--- config.mk ---
export PLATFORM = asap7
export DESIGN_NAME = half_mul_arbiter
export DESIGN_NICKNAME = d
export VERILOG_FILES = /design/src/rtl/half_mul_arbiter.sv
export SDC_FILE = /design/constraint.sdc
export NUM_CORES = 1
export LEC_CHECK = 0
export BUFFER_PORTS_ARGS = -buffer_cell BUFx2_ASAP7_75t_R
export CORE_MARGIN = 1.5
export CORE_UTILIZATION = 55
export CORNER = BC
export DETAILED_ROUTE_END_ITERATION = 6
export PLACE_DENSITY = 0.95
export REMOVE_ABC_BUFFERS = 1
export SLEW_MARGIN = 20
export SYNTH_ARGS = -nofsm -noshare
export SYNTH_HDL_FRONTEND = slang
export SYNTH_SLANG_ARGS = --single-unit
--- constraint.sdc ---
# times in ps, capacitances in fF
create_clock -name clk -period 631 [get_ports clk]
set_clock_uncertainty 20 [all_clocks]
set_input_delay 63.1 -clock clk [delete_from_list [all_inputs] [get_ports clk]]
set_output_delay 63.1 -clock clk [all_outputs]
set_load 5 [all_outputs]
--- src/rtl/half_mul_arbiter.sv ---
// ---------------------------------------------------------------------------
// half_mul_arbiter
//
// Shares one half-precision multiplier core among NREQ requesters.
// A round-robin arbiter picks one valid requester, registers its operands
// onto core_a/core_b, waits LAT cycles for the core, then captures the
// core's raw sign/exponent/normalised fraction. It returns them on a
// valid/ready response channel tagged with the requester index.
//
// Parameters
//   NREQ  number of requesters (2..8)
//   LAT   core latency in cycles, core_a/core_b stable -> core outputs valid (1..15)
//   IDW   requester id width, $clog2(NREQ) (local)
//
// Ports
//   clk, rst_n            clock (rising edge), async active-low reset
//   req_valid/req_ready   per-requester handshake; req_ready is one-hot or zero
//   req_a/req_b           packed operands, requester i at [16i+15:16i]
//   rsp_valid/rsp_ready   response handshake
//   rsp_id                index of the requester that owns the response
//   rsp_sign/exp/frac     captured core outputs, passed through bit-exact
//   core_a/core_b         registered operands driven to the core
//   core_sign/exp/frac    core outputs
//   busy                  high whenever the FSM is not idle
//   grant_cnt             per-requester 16-bit accepted-request counters,
//                         present only when HALF_MUL_ARB_STATS_EN is defined
//
// Build option
//   HALF_MUL_ARB_STATS_EN  adds the grant_cnt output and its counters
// ---------------------------------------------------------------------------
module half_mul_arbiter #(
  parameter  int NREQ = 4,
  parameter  int LAT  = 1,
  localparam int IDW  = $clog2(NREQ)
) (
  input  logic                clk,
  input  logic                rst_n,
  input  logic [NREQ-1:0]     req_valid,
  output logic [NREQ-1:0]     req_ready,
  input  logic [16*NREQ-1:0]  req_a,
  input  logic [16*NREQ-1:0]  req_b,
  output logic                rsp_valid,
  input  logic                rsp_ready,
  output logic [IDW-1:0]      rsp_id,
  output logic                rsp_sign,
  output logic [4:0]          rsp_exp,
  output logic [20:0]         rsp_frac,
  output logic [15:0]         core_a,
  output logic [15:0]         core_b,
  input  logic                core_sign,
  input  logic [4:0]          core_exp,
  input  logic [20:0]         core_frac,
  output logic                busy
`ifdef HALF_MUL_ARB_STATS_EN
  ,
  output logic [16*NREQ-1:0]  grant_cnt
`endif
);

  localparam int unsigned NREQ_U = NREQ;
  localparam logic [3:0]  LAT_W  = 4'(LAT);

  typedef enum logic [1:0] {
    S_IDLE,
    S_WAIT,
    S_RESP
  } state_t;

  // One extra bit so rr_ptr + offset can exceed NREQ-1 before wrapping.
  typedef logic [IDW:0] sum_t;

  state_t         state_q, state_d;
  logic [IDW-1:0] rr_ptr_q;
  logic [IDW-1:0] id_q;
  logic [3:0]     cnt_q;

  logic           gnt_found;
  logic [IDW-1:0] gnt_idx;
  logic [IDW-1:0] rr_next;
  sum_t           scan_sum;
  logic [15:0]    sel_a, sel_b;

  logic           fire;
  logic           capture;
  logic           retire;

  // -------------------------------------------------------------------------
  // Round-robin scan: first valid requester at or above rr_ptr, with wrap.
  // -------------------------------------------------------------------------
  always_comb begin
    gnt_found = 1'b0;
    gnt_idx   = '0;
    scan_sum  = '0;
    for (int unsigned k = 0; k < NREQ_U; k++) begin
      scan_sum = {1'b0, rr_ptr_q} + sum_t'(k);
      if (scan_sum >= sum_t'(NREQ_U)) begin
        scan_sum = scan_sum - sum_t'(NREQ_U);
      end
      if (!gnt_found && req_valid[scan_sum[IDW-1:0]]) begin
        gnt_found = 1'b1;
        gnt_idx   = scan_sum[IDW-1:0];
      end
    end
  end

  // Operand mux for the granted requester.
  always_comb begin
    sel_a = '0;
    sel_b = '0;
    for (int unsigned i = 0; i < NREQ_U; i++) begin
      if (gnt_idx == IDW'(i)) begin
        sel_a = req_a[16*i +: 16];
        sel_b = req_b[16*i +: 16];
      end
    end
  end

  assign rr_next = (gnt_idx == IDW'(NREQ - 1)) ? '0 : gnt_idx + IDW'(1);

  // -------------------------------------------------------------------------
  // FSM: state register
  // -------------------------------------------------------------------------
  always_ff @(posedge clk or negedge rst_n) begin
    if (!rst_n) begin
      state_q <= S_IDLE;
    end else begin
      state_q <= state_d;
    end
  end

  // -------------------------------------------------------------------------
  // FSM: next state and handshake outputs
  // req_ready is gated by rst_n so every output reads 0 while reset is held,
  // even if requesters keep req_valid asserted.
  // -------------------------------------------------------------------------
  always_comb begin
    state_d   = state_q;
    req_ready = '0;
    fire      = 1'b0;
    capture   = 1'b0;
    retire    = 1'b0;
    busy      = (state_q != S_IDLE);
    unique case (state_q)
      S_IDLE: begin
        if (gnt_found && rst_n) begin
          req_ready[gnt_idx] = 1'b1;
          fire               = 1'b1;
          state_d            = S_WAIT;
        end
      end
      S_WAIT: begin
        if (cnt_q == 4'd1) begin
          capture = 1'b1;
          state_d = S_RESP;
        end
      end
      S_RESP: begin
        if (rsp_valid && rsp_ready) begin
          retire  = 1'b1;
          state_d = S_IDLE;
        end
      end
      default: state_d = S_IDLE;
    endcase
  end

  // -------------------------------------------------------------------------
  // Datapath registers
  // -------------------------------------------------------------------------
  always_ff @(posedge clk or negedge rst_n) begin
    if (!rst_n) begin
      rr_ptr_q  <= '0;
      id_q      <= '0;
      cnt_q     <= '0;
      core_a    <= '0;
      core_b    <= '0;
      rsp_valid <= 1'b0;
      rsp_id    <= '0;
      rsp_sign  <= 1'b0;
      rsp_exp   <= '0;
      rsp_frac  <= '0;
    end else begin
      if (fire) begin
        core_a   <= sel_a;
        core_b   <= sel_b;
        id_q     <= gnt_idx;
        rr_ptr_q <= rr_next;
        cnt_q    <= LAT_W;
      end else if (state_q == S_WAIT) begin
        cnt_q <= cnt_q - 4'd1;
      end

      if (capture) begin
        rsp_valid <= 1'b1;
        rsp_id    <= id_q;
        rsp_sign  <= core_sign;
        rsp_exp   <= core_exp;
        rsp_frac  <= core_frac;
      end else if (retire) begin
        rsp_valid <= 1'b0;
      end
    end
  end

`ifdef HALF_MUL_ARB_STATS_EN
  // Per-requester accepted-request counters; wrap naturally at 16 bits.
  always_ff @(posedge clk or negedge rst_n) begin
    if (!rst_n) begin
      grant_cnt <= '0;
    end else if (fire) begin
      for (int unsigned i = 0; i < NREQ_U; i++) begin
        if (gnt_idx == IDW'(i)) begin
          grant_cnt[16*i +: 16] <= grant_cnt[16*i +: 16] + 16'd1;
        end
      end
    end
  end
`endif

  // -------------------------------------------------------------------------
  // Protocol properties
  // -------------------------------------------------------------------------
  a_ready_onehot0: assert property (@(posedge clk) disable iff (!rst_n)
    $onehot0(req_ready));

  a_rsp_stable: assert property (@(posedge clk) disable iff (!rst_n)
    (rsp_valid && !rsp_ready) |=>
      (rsp_valid && $stable({rsp_id, rsp_sign, rsp_exp, rsp_frac})));

endmodule
Word level (Yosys, flattened, before mapping)
Cells that the tools add are included.
{"block": "totals", "reg_bits": 72, "in_bits": 162, "output_inout_bits": 67}
{"block": "classes", "add_sub_neg": 9, "n_lt_le_gt_ge": 10, "n_eq_ne": 9, "muxes": 47, "n_reduce_logical": 15}
{"operator": "16-bit 2-to-1 mux", "count": 8}
{"operator": "2-bit 2-to-1 mux", "count": 12}
{"operator": "1-bit 2-to-1 mux", "count": 17}
{"operator": "4-bit 2-to-1 mux", "count": 4}
{"operator": "2-bit by 3-bit < comparator with 1-bit output, second input constant", "count": 5}
{"operator": "3-bit >= comparator, second input constant", "count": 3}
{"operator": "1-bit binary-select mux with 2-bit select", "count": 4}
{"operator": "2-bit by 1-bit subtractor with 2-bit output, second input constant", "count": 4}
{"operator": "2-bit by 2-bit adder with 3-bit output, second input constant", "count": 2}
{"operator": "2-bit equality test, second input constant", "count": 3}
{"operator": "1-bit logical AND", "count": 6}
{"operator": "2-bit != test, second input constant", "count": 3}
{"operator": "2-bit case mux with 3 select lines", "count": 1}
{"operator": "2-bit nonzero test", "count": 3}
{"operator": "2-bit by 1-bit equality test with 1-bit output, second input constant", "count": 2}
{"operator": "4-bit by 1-bit equality test with 1-bit output, second input constant", "count": 1}
{"operator": "2-bit zero test", "count": 2}
{"operator": "4-bit by 1-bit subtractor with 4-bit output, second input constant", "count": 1}
{"operator": "2-bit by 1-bit adder with 3-bit output, second input constant", "count": 1}
{"operator": "2-bit by 3-bit >= comparator with 1-bit output, second input constant", "count": 1}
{"operator": "1-bit zero test", "count": 3}
{"operator": "3-bit AND reduction", "count": 1}
{"operator": "2-bit by 1-bit adder with 2-bit output, second input constant", "count": 1}
{"operator": "1-bit demux with 2-bit select", "count": 1}
{"operator": "2-bit by 1-bit >= comparator with 1-bit output, second input constant", "count": 1}

Logic depth before layout (Yosys ltp)
Gate-level depths: netlist of run 1.
{"block": "logic_depth", "depth_word": 20, "ltp_mapped": 8}

Worst setup path after synthesis of run 1
OpenSTA, ideal clock, no wires.
{"block": "synth_timing", "path_type": "input -> output", "start": "input port req_valid[2]", "end": "output port req_ready[2]", "arrival_time_ps": 203.1, "t_required_ps": 547.9, "path_slack_ps": 344.8, "path_stages": 7, "cell_sequence": "BUFx3 -> OR4x1 -> AND2x2 -> AND3x1 -> BUFx2 -> BUFx3 -> AND3x1"}
{"block": "synth_via", "elab_chain_len": 18, "elab_cells_between_ends": 30, "classes_between": "2 x order compare; 20 x mux; 8 x reduce/logical"}
{"element": "from (decl)", "line": "38", "text": "input logic [NREQ-1:0] req_valid,"}
{"element": "1-bit binary-select mux with 2-bit select", "line": "99", "text": "if (!gnt_found && req_valid[scan_sum[IDW-1:0]]) begin"}
{"element": "1-bit 2-to-1 mux (not written as such)", "line": "99"}
{"element": "1-bit 2-to-1 mux", "line": "99"}
{"element": "1-bit zero test", "line": "99"}
{"element": "1-bit logical AND", "line": "99"}
{"element": "1-bit 2-to-1 mux", "line": "99"}
{"element": "1-bit zero test", "line": "99"}
{"element": "1-bit logical AND", "line": "99"}
{"element": "(+2 left out)"}
{"element": "1-bit logical AND", "line": "99"}
{"element": "2-bit 2-to-1 mux", "line": "99"}
{"element": "2-bit by 3-bit < comparator with 1-bit output (not written as such) / 2-bit by 1-bit >= comparator with 1-bit output (equally long branches)", "line": "146", "text": "req_ready[gnt_idx] = 1'b1;"}
{"element": "1-bit logical AND (not written as such)", "line": "146"}
{"element": "1-bit 2-to-1 mux (not written as such)", "line": "146"}
{"element": "1-bit demux with 2-bit select", "line": "146"}
{"element": "4-bit 2-to-1 mux *", "line": "145", "text": "if (gnt_found && rst_n) begin"}
{"element": "4-bit 2-to-1 mux *", "line": "143", "text": "unique case (state_q)"}
{"element": "to (decl)", "line": "39", "text": "output logic [NREQ-1:0] req_ready,"}
Every way passes the cells marked *; elsewhere a longest branch is shown, timed or not. The select of a mux whose other input is x is not followed.

Final worst setup path of run 1
{"block": "layout_timing", "start": "register state_q[1]", "end": "output port req_ready[0]"}
{"block": "layout_via", "elab_chain_len": 2}
{"element": "from (decl)", "line": "72", "text": "state_t state_q, state_d;"}
{"element": "from (signal assigned)", "line": "127", "text": "state_q <= state_d;"}
{"element": "2-bit zero test", "line": "143"}
{"element": "4-bit 2-to-1 mux", "line": "143"}
No other way between the ends.

==> reports/results.md, run 1 <==
- Syn Std Cell Area: 71.8 sq um
- Synthesis Warnings: 1
- post-detailed-route wirelength per cell: 2.40 um
- outcome: finished clean
- # fillers: 591
- Final Max Tran Viols: 0
- number of iterations in the first detailed-routing pass: 4
- endpoint kind of the worst setup timing path: output pin
- per-instance average area after synthesis: 0.144 sq um
- post-detail-place hpwl: 1.52 mm
- Layout area overhead: 27.6%
- kind of path behind the tightest hold check: in2reg
- # diodes: 0
- CTS clk-pin slew, worst paths: 18 ps
- Fin Setup TNS: 0 ps
- number of non-filler instances in the completed layout: 849
- cell total after placement: 831
- number of clock buffers inserted by TritonCTS: 9
- actual slew at the worst max-slew pin: 205 ps
- full die area: 208 sq um
- overall power after layout: 0.00121 W
- hold violation count in the final report: 0
- I/O Pins: 229
- largest fanout of any net on the critical path: 24
- row cnt: 41
- Min-Delay Path Depth: 2
- worst setup path category: reg2out
- Remaining Overflow, GRT: 0
- Register-to-Register Path Depth: 6
- max frequency: 2590 MHz
- pin count of the biggest net entering global routing: 73
- Cell Chain, Critical Path: AND3x1, BUFx3, AND2x2, BUFx2
- FF+latch count, synth: 72
- share of layout cells above drive strength 1: 48.2%
- Clk Tree Root Cell: BUFx4_ASAP7_75t_R
- sort of element at the start of the critical path: flop
- I/O Buffers: 228
- Cells after Synth: 499
- final net count: 924
- CP max stage cell: AND3x1_ASAP7_75t_R
- critical path data arrival time: 303 ps
- detailed-route vias per instance: 7.51
- total of max-cap violations: 0
- Skew-Pair Late Insertion Delay: 47 ps
- detailed-route via count: 6377
- number of buffers inserted to repair setup after CTS: 0
- power density cells: 13200 nW/um^2
- TritonCTS clock tree: built
- Worst EP required: 548 ps
- Post-Route WL: 2.04 mm
- post-cts sizing count: 0
- Max H-tree Level: 3
- remaining antenna violation count after routing: 0
- worst stage delay on the critical path: 83 ps
- Setup Viol. Count Final: 0
- worst vdd rail ir drop: 3660 uV
- cts-stage hold buffer count: 0
- final weighted congestion in routability-driven placement: 0.599
- number of different library cells in the post-synthesis netlist: 33
- starting density of the core: 56.9%
- first-iteration detailed-routing DRC count: 218
- CTS Sinks: 72
- minimum period implied by the final worst setup slack: 386 ps
- portion of the post-synthesis area used by sequential elements: 38.0%
- area of the placeable core: 126 sq um
- global-route wire length before repair: 3.10 mm
- Overall Global Routing Usage: 11.4%
- setup repair after global routing missed its margin: no
- Die Y: 14.4 um
- worst slew slack as a fraction of its limit: 36.0%
- leakage component of the power: 43.0 nW
- number of global-route vias before repair: 5964
- final cycle utilization of the critical path: 61.1%
- Max clock buf depth: 2
- post-layout utilization of the core: 72.7%
- Remaining DRCs: 0
- width of the chip: 14.4 um
cells in the mapped netlist, drive strengths merged:
cell	n	area share, %
AOI221	1	0.28
AND4	50	7.1
INV	75	4.6
NOR2	33	4.2
TIEHI	1	0.061
OR3	6	0.75
AO32	1	0.16
OR4	2	0.28
NAND2	7	0.85
NOR3	1	0.22
AOI211	2	0.49
OA22	32	6.5
OAI21	5	0.81
NAND3	1	0.22
AO21	34	4.1
AND3	7	0.87
OA21	38	5.4
AND2	7	0.93
DFFASRHQN	72	38
OA211	3	0.49
OA31	32	9.7
BUF	55	7.0
AOI22	1	0.20
AO221	33	6.7
where the power goes:
part | switching [W] | leakage (nW) | internal, W | total [W]
Sequential | 0.0000586 | 8.47 | 0.000298 | 0.000357
Combinational | 0.000404 | 33.0 | 0.000320 | 0.000725
Clock | 0.0000665 | 1.48 | 0.0000606 | 0.000127
Total | 0.000529 | 43.0 | 0.000679 | 0.00121
state kept, by name, indices dropped and copies added, names as in the netlist:
name / flops
rsp_frac: 21
core_a: 16
core_b: 16
rsp_exp: 5
cnt_q: 4
id_q: 2
rr_ptr_q: 2
rsp_id: 2
state_q: 2
rsp_sign: 1
rsp_valid: 1
through the flow:
| stage | hold slack (ps) | instance area [sq um] | worst slack (ps) |
|---|---|---|---|
| floorplan | 18.5 | 69.9 | 297 |
| global placement | 21.2 | 89.4 | 262 |
| detailed placement | 21.2 | 89.4 | 260 |
| CTS | 5.52 | 91.3 | 243 |
| global route | 2.32 | 91.6 | 236 |
| finish | 6.71 | 91.6 | 245 |
logic make-up (layout without fill, tap and decap cells):
| family | Yosys count | in the layout | synth area share (%) |
|---|---|---|---|
| AO/OA/AOI/OAI | 182 | 182 | 34.9 |
| flip-flops | 72 | 72 | 38.0 |
| AND/OR/NAND/NOR | 114 | 114 | 15.4 |
| buffers and inverters | 130 | 327 | 11.6 |
| other | 1 | 72 | 0.0609 |
placed cells by master (no fill, tap or decap), types with 3 or more instances in the layout:
cell type	count
AND3x1_ASAP7_75t_R	6
OA22x2_ASAP7_75t_R	32
OA21x2_ASAP7_75t_R	38
INVx1_ASAP7_75t_R	74
NOR2x1_ASAP7_75t_R	31
TIEHIx1_ASAP7_75t_R	72
AO221x1_ASAP7_75t_R	32
AND2x2_ASAP7_75t_R	6
AO21x1_ASAP7_75t_R	34
OA31x2_ASAP7_75t_R	32
AND4x1_ASAP7_75t_R	50
OR3x1_ASAP7_75t_R	5
DFFASRHQNx1_ASAP7_75t_R	72
BUFx2_ASAP7_75t_R	228
OA211x2_ASAP7_75t_R	3
BUFx3_ASAP7_75t_R	6
NAND2x1_ASAP7_75t_R	7
BUFx4_ASAP7_75t_R	9
OAI21x1_ASAP7_75t_R	5
cell type report:
cell class / count / area, sq um / area share [%]
multi-input cells: 296 / 36.2 / 39.5
flip-flops and latches: 72 / 27.3 / 29.8
repair buffers: 236 / 17.5 / 19.1
inverters: 75 / 3.30 / 3.60
tie cells: 72 / 3.15 / 3.44
well taps: 82 / 2.39 / 2.61
clock buffers: 11 / 1.39 / 1.51
clock inverters: 5 / 0.452 / 0.493
layer usage:
layer	track usage [%]	routed length, um	vias to the layer above
M4	7.40	390	130
M3	21.8	908	728
M1	-	-	2264
M7	0	0	-
M6	0	0	0
M2	23.3	619	3255
M5	4.01	119	0
critical path: cells and delay by family, from the launching register on:
family                 cells  cell delay [ps]
buffers and inverters      2               63
and+or+nand+nor            2              101
DFF                        1               76
final timing paths:
| path | from | slack, ps | endpoint |
|---|---|---|---|
| setup / recovery | state_q[1] | 245 | req_ready[0] |
| hold / removal | core_frac[2] | 7 | rsp_frac[2] |
| setup reg to reg | rr_ptr_q[1] | 320 | core_b[7] |
| hold reg to reg | id_q[0] | 21 | id_q[0] |
| max in group asynchronous | rst_n | 520 | rsp_frac[20] |
| min in group asynchronous | rst_n | 36 | rsp_frac[13] |
No activity file was read; power rests on OpenSTA's default activity.
==> run 2, diff against run 1 <==
CORE_UTILIZATION = 51   (was 55)
PLACE_DENSITY = 0.92   (was 0.95)
clock period = 380 ps   (was 631 ps; I/O delays follow)
==> reports/results.md, run 2 (same netlist as run 1, synthesis figures left out) <==
- setup repair after global routing missed its margin: no
- worst slew slack as a fraction of its limit: 50.2%, +14 points
- full die area: 221 sq um, +6.2%
- first-iteration detailed-routing DRC count: 322, +48%
- flip-flop and latch area: 27.3 sq um, unchanged
- M3 Use GR: 21.9%, +0.10 points
- hold violation count in the final report: 0, unchanged
- number of non-filler instances in the completed layout: 937, +10%
- leading cell type in the layout, fill and taps excluded: BUFx2_ASAP7_75t_R
- number of global-route vias before repair: 6170, +3.5%
- Remaining Overflow, GRT: 0, unchanged
- pin count of the biggest net entering global routing: 66, -9.6%
- Fin Setup TNS: 0 ps, unchanged
- kind of path behind the tightest hold check: in2reg
- row cnt: 43, +4.9%
- minimum period implied by the final worst setup slack: 317 ps
- Remaining DRCs: 0, unchanged
- I/O Pins: 229, unchanged
- endpoint kind of the worst setup timing path: output pin
- Register-to-Register Path Depth: 6, unchanged
- detailed-route via count: 6742, +5.7%
- max frequency: 3150 MHz
- final weighted congestion in routability-driven placement: 0.593, -0.97%
- reg-to-reg slack, setup: 92 ps, -229 ps
- TritonCTS clock tree: built
- footprint of the multi-input gates: 36.2 sq um, unchanged
- post-detail-place hpwl: 1.56 mm, +3.2%
- remaining antenna violation count after routing: 0, unchanged
- post-cts sizing count: 0, unchanged
- Final Max Tran Viols: 0, unchanged
- sort of element at the start of the critical path: flop
- leakage component of the power: 46.4 nW, +8.0%
- end of the worst register-to-register path: core_a[0]
- worst vdd rail ir drop: 6680 uV, +82%
- critical path startpoint: rr_ptr_q[1]
- CTS clk-pin slew, worst paths: 20 ps, +2 ps
- Clk Tree Root Cell: BUFx4_ASAP7_75t_R
- origin of the critical flop-to-flop path: rr_ptr_q[1]
- final cycle utilization of the critical path: 83.5%
- overall power after layout: 0.00200 W, +65%
- register ranked first by flip-flop count: rsp_frac
- Layout area overhead: 35.8%
- Die Y: 14.9 um, +3.0%
- M2 layer wirelength in the final routing: 664 um, +7.3%
- M4 demand-to-capacity share in global routing: 6.86%, -0.54 points
- routed wl M3: 992 um, +9.3%
- detailed-route vias per instance: 7.20, -4.2%
- Max clock buf depth: 2, unchanged
- share of layout cells above drive strength 1: 53.3%, +5.1 points
- cell total after placement: 841, +1.2%
- CTS Sinks: 72, unchanged
- global routing's busiest layer: M2
- routing usage on M2: 23.7%, +0.31 points
- power density cells: 20500 nW/um^2, +55%
- final net count: 1008, +9.1%
- largest fanout of any net on the critical path: 17, -29%
- M4 wire length: 421 um, +7.9%
- critical path data arrival time: 259 ps, -43 ps
- area of the placeable core: 137 sq um, +8.9%
- I/O Buffers: 228, unchanged
- Overall Global Routing Usage: 11.5%, +0.082 points
- Worst EP required: 322 ps, -226 ps
- Max H-tree Level: 3, unchanged
- Post-Route WL: 2.20 mm, +7.9%
- most frequent cells in the layout: BUFx2_ASAP7_75t_R, INVx1_ASAP7_75t_R, DFFASRHQNx1_ASAP7_75t_R, TIEHIx1_ASAP7_75t_R, AND4x1_ASAP7_75t_R
- worst setup slack before clock tree synthesis: 106 ps, -154 ps
- Min-Delay Path Depth: 3, +1
- starting density of the core: 52.3%, -4.6 points
- outcome: finished clean
- Setup Viol. Count Final: 0, unchanged
- total of max-cap violations: 0, unchanged
- worst setup path category: reg2out
- post-detailed-route wirelength per cell: 2.35 um, -2.3%
- actual slew at the worst max-slew pin: 159 ps, -45.7 ps
- Largest register FFs: 21, unchanged
- Skew-Pair Late Insertion Delay: 47 ps, about the same
- post-layout utilization of the core: 71.0%, -1.6 points
- worst hold endpoint: core_a[13]
- # diodes: 0, unchanged
- width of the chip: 14.9 um, +3.0%
- setup slack after layout: 62.7 ps, -183 ps
- # fillers: 589, -0.34%
- number of iterations in the first detailed-routing pass: 4, unchanged
- global-route wire length before repair: 3.31 mm, +6.6%
- number of clock buffers inserted by TritonCTS: 9, unchanged
- largest registers: rsp_frac: 21 flops, core_a: 16 flops, core_b: 16 flops
- startpoint of the lowest-slack hold path: req_a[13]
[run 2: cell types whose count changed in the layout (fill, tap and decap cells not counted), sizes merged]
cell,delta
INV,+1
BUF,+83
[run 2: critical path, cell delays in order, from the launching register on]
cell,delay (ps)
DFFASRHQNx1_ASAP7_75t_R,70
NOR2x2_ASAP7_75t_R,21
AND3x2_ASAP7_75t_R,29
OR3x2_ASAP7_75t_R,46
AND2x2_ASAP7_75t_R,23
BUFx2_ASAP7_75t_R,19
[run 2: power by group]
group / leakage, nW / switching (W) / internal (W) / total, W
clock: 1.10 / 0.000108 / 0.0000699 / 0.000178
sequential: 8.47 / 0.0000996 / 0.000496 / 0.000595
combinational: 36.8 / 0.000685 / 0.000541 / 0.00123
[run 2: how the worst max path moves through the flow]
| stage | cells after the start | to |
|---|---|---|
| floorplan | 5 | core_a[13] |
| global placement | 7 | rr_ptr_q[0] |
| detailed placement | 7 | rr_ptr_q[0] |
| CTS | 6 | req_ready[1] |
| global route | 5 | req_ready[0] |
| finish | 5 | req_ready[0] |
[run 2: routing by layer]
layer | part of all wire [%] | up-vias
M6 | 0 | 0
M2 | 30 | 3463
M1 | - | 2432
M5 | 5.4 | 2
M3 | 45 | 734
M7 | 0 | -
M4 | 19 | 111
[run 2: through the flow]
step / area, sq um / hold slack, ps
2_1_floorplan: 69.9 / 1.10
3_3_place_gp: 90.2 / 21.5
3_5_place_dp: 90.2 / 21.9
4_1_cts: 96.3 / 0.286
5_1_grt: 97.5 / 0.0116
6_report: 97.5 / 1.64
[run 2: cell type report]
cell class	count	share of cell area, %
clock buffer	10	1.02
clock inverter	6	0.523
inverter	75	3.38
multi-input combinational	296	37.1
sequential	72	28.0
tap	86	2.57
tie	72	3.23
timing repair buffer	320	24.2
[run 2: timing repair]
action,4_1_cts,5_1_grt
setup buffers,0,0
hold endpoints to repair,40,16
hold buffers,63,17
setup endpoints to repair,0,0
==> run 3, diff against run 2 <==
clock period = 292 ps   (was 380 ps; I/O delays follow)
==> reports/results.md, run 3 (same netlist as run 1, synthesis figures left out) <==
- final cell area excluding filler cells: 106 sq um, +8.3%
- final net count: 1108, +9.9%
- number of clock buffers inserted by TritonCTS: 9, unchanged
- Remaining DRCs: 0, unchanged
- Post-Route WL: 2.42 mm, +9.9%
- post-cts sizing count: 0, unchanged
- row cnt: 43, unchanged
- Setup Viol. Count Final: 0, unchanged
- outcome: finished clean
- post-detail-place hpwl: 1.62 mm, +3.7%
- most frequent cells in the layout: BUFx2_ASAP7_75t_R, INVx1_ASAP7_75t_R, DFFASRHQNx1_ASAP7_75t_R, TIEHIx1_ASAP7_75t_R, AND4x1_ASAP7_75t_R
- M3 Use GR: 24.6%, +2.7 points
- area of the placeable core: 137 sq um, unchanged
- CTS Sinks: 72, unchanged
- sort of element at the start of the critical path: flop
- actual slew at the worst max-slew pin: 163 ps, +4.04 ps
- part of the power in the clock network: 9.4%, +0.5 points
- register ranked first by flip-flop count: rsp_frac
- Layout area overhead: 47.1%
- I/O Buffers: 228, unchanged
- global-route wire length before repair: 3.62 mm, +9.4%
- share of layout cells above drive strength 1: 58.3%, +4.9 points
- final cycle utilization of the critical path: 99.2%
- Skew-Pair Late Insertion Delay: 46 ps, about the same
- Overall Global Routing Usage: 12.6%, +1.1 points
- worst setup path category: reg2out
- setup repair after global routing missed its margin: yes
- worst vdd rail ir drop: 9480 uV, +42%
- Worst EP required: 243 ps, -79 ps
- first-iteration detailed-routing DRC count: 286, -11%
- global routing's busiest layer: M2
- hold violation count in the final report: 0, unchanged
- critical path data arrival time: 240 ps, -19 ps
- internal power contribution: 0.00164 W, +48%
- cell total after placement: 853, +1.4%
- Die Y: 14.9 um, unchanged
- detailed-route via count: 7365, +9.2%
- power density cells: 27200 nW/um^2, +33%
- full die area: 221 sq um, unchanged
- switching power: 0.00124 W, +39%
- reg-to-reg slack, setup: 28 ps, -63 ps
- M4 demand-to-capacity share in global routing: 6.99%, +0.12 points
- leading cell type in the layout, fill and taps excluded: BUFx2_ASAP7_75t_R
- Largest register FFs: 21, unchanged
- # diodes: 0, unchanged
- sequential share of power: 26.6%, -3.2 points
- starting density of the core: 52.3%, unchanged
- remaining antenna violation count after routing: 0, unchanged
- total of max-cap violations: 0, unchanged
- number of iterations in the first detailed-routing pass: 4, unchanged
- Fin Setup TNS: 0 ps, unchanged
- number of non-filler instances in the completed layout: 1037, +11%
- post-detailed-route wirelength per cell: 2.33 um, -0.72%
- post-layout utilization of the core: 76.9%, +5.9 points
- minimum period implied by the final worst setup slack: 290 ps
- Clk Tree Root Cell: BUFx4_ASAP7_75t_R
- Remaining Overflow, GRT: 0, unchanged
- pin count of the biggest net entering global routing: 67, +1.5%
- kind of path behind the tightest hold check: in2reg
- Max H-tree Level: 3, unchanged
- I/O Pins: 229, unchanged
- largest fanout of any net on the critical path: 17, unchanged
- width of the chip: 14.9 um, unchanged
- largest registers: rsp_frac: 21 flops, core_a: 16 flops, core_b: 16 flops
- routing usage on M2: 25.0%, +1.3 points
- Final Max Tran Viols: 0, unchanged
- fraction of power spent switching nets: 43.0%, -1.6 points
- endpoint kind of the worst setup timing path: output pin
- worst slew slack as a fraction of its limit: 49.0%, -1.3 points
- leakage component of the power: 53.0 nW, +14%
- CTS clk-pin slew, worst paths: 19 ps, about the same
- final weighted congestion in routability-driven placement: 0.597, +0.73%
- TritonCTS clock tree: built
- Combinational Power Share: 64.0%, +2.7 points
- max frequency: 3450 MHz
- post-detailed-placement cell area: 91.5 sq um, +1.4%
- Max clock buf depth: 2, unchanged
- detailed-route vias per instance: 7.10, -1.3%
- number of global-route vias before repair: 6939, +12%
==> run 3: changes by cell type in the layout (fill, tap and decap cells not counted) <==
cell                previous run  this run
INVx5_ASAP7_75t_R              2         3
INVx3_ASAP7_75t_R              3         1
BUFx12_ASAP7_75t_R             0         1
BUFx6f_ASAP7_75t_R             2         7
BUFx3_ASAP7_75t_R             10        21
BUFx8_ASAP7_75t_R              0         1
BUFx2_ASAP7_75t_R            309       392
==> run 3: through the flow <==
step | hold slack [ps] | total power (W) | setup WS (ps)
detailed placement | 14.5 | 0.00237 | 40.8
finish | 1.54 | 0.00287 | 2.38
floorplan | -7.70 | 0.00196 | -19.6
CTS | 0.00734 | 0.00282 | 2.75
global route | -0.0327 | 0.00295 | -2.12
global placement | 14.4 | 0.00234 | 44.5
==> run 3: what timing repair did <==
| item | in CTS | in global routing |
|---|---|---|
| hold buffers | 149 | 15 |
| endpoints found under the setup margin | 2 | 2 |
| hold endpoints to repair | 67 | 14 |
| pin swaps | 0 | 1 |
| setup buffers | 1 | 3 |
==> run 3: path summary, 6_finish.rpt <==
check                             from           end  depth (start not counted)
max                        rr_ptr_q[1]  req_ready[0]                          7
min                          req_a[44]    core_a[12]                          4
max reg2reg                rr_ptr_q[0]    core_a[10]                          7
min reg2reg                    id_q[0]       id_q[0]                          1
max in group asynchronous        rst_n     core_b[5]                          5
min in group asynchronous        rst_n  rsp_frac[13]                          5
==> run 3: final cells by class <==
| class | instances | area, sq um |
|---|---|---|
| clock buffer | 11 | 1.33 |
| clock inverter | 5 | 0.467 |
| fill | 545 | 31.7 |
| inverter | 75 | 3.30 |
| multi-input combinational | 296 | 36.2 |
| sequential | 72 | 27.3 |
| tap | 86 | 2.51 |
| tie | 72 | 3.15 |
| timing repair buffer | 420 | 31.4 |
==> run 3: power by group through the flow <==
stage,sequential (W),combinational [W],clock (W)
2_1_floorplan,0.000767,0.00119,0
3_3_place_gp,0.000770,0.00157,0
3_5_place_dp,0.000776,0.00159,0
4_1_cts,0.000759,0.00179,0.000270
5_1_grt,0.000772,0.00189,0.000284
6_report,0.000764,0.00184,0.000271
==> run 3: layer usage <==
metal / wire length [um] / up-vias
M7: 0 / -
M4: 431 / 136
M6: 0 / 0
M1: - / 2632
M5: 154 / 0
M2: 717 / 3772
M3: 1110 / 825
==> run 3: worst max-delay path, cell delays in order (launching register included) <==
cell	delay, ps
DFFASRHQNx1_ASAP7_75t_R	44
BUFx6f_ASAP7_75t_R	17
BUFx3_ASAP7_75t_R	16
NOR2x2_ASAP7_75t_R	10
AND3x2_ASAP7_75t_R	19
OR3x2_ASAP7_75t_R	40
AND2x2_ASAP7_75t_R	24
BUFx2_ASAP7_75t_R	20
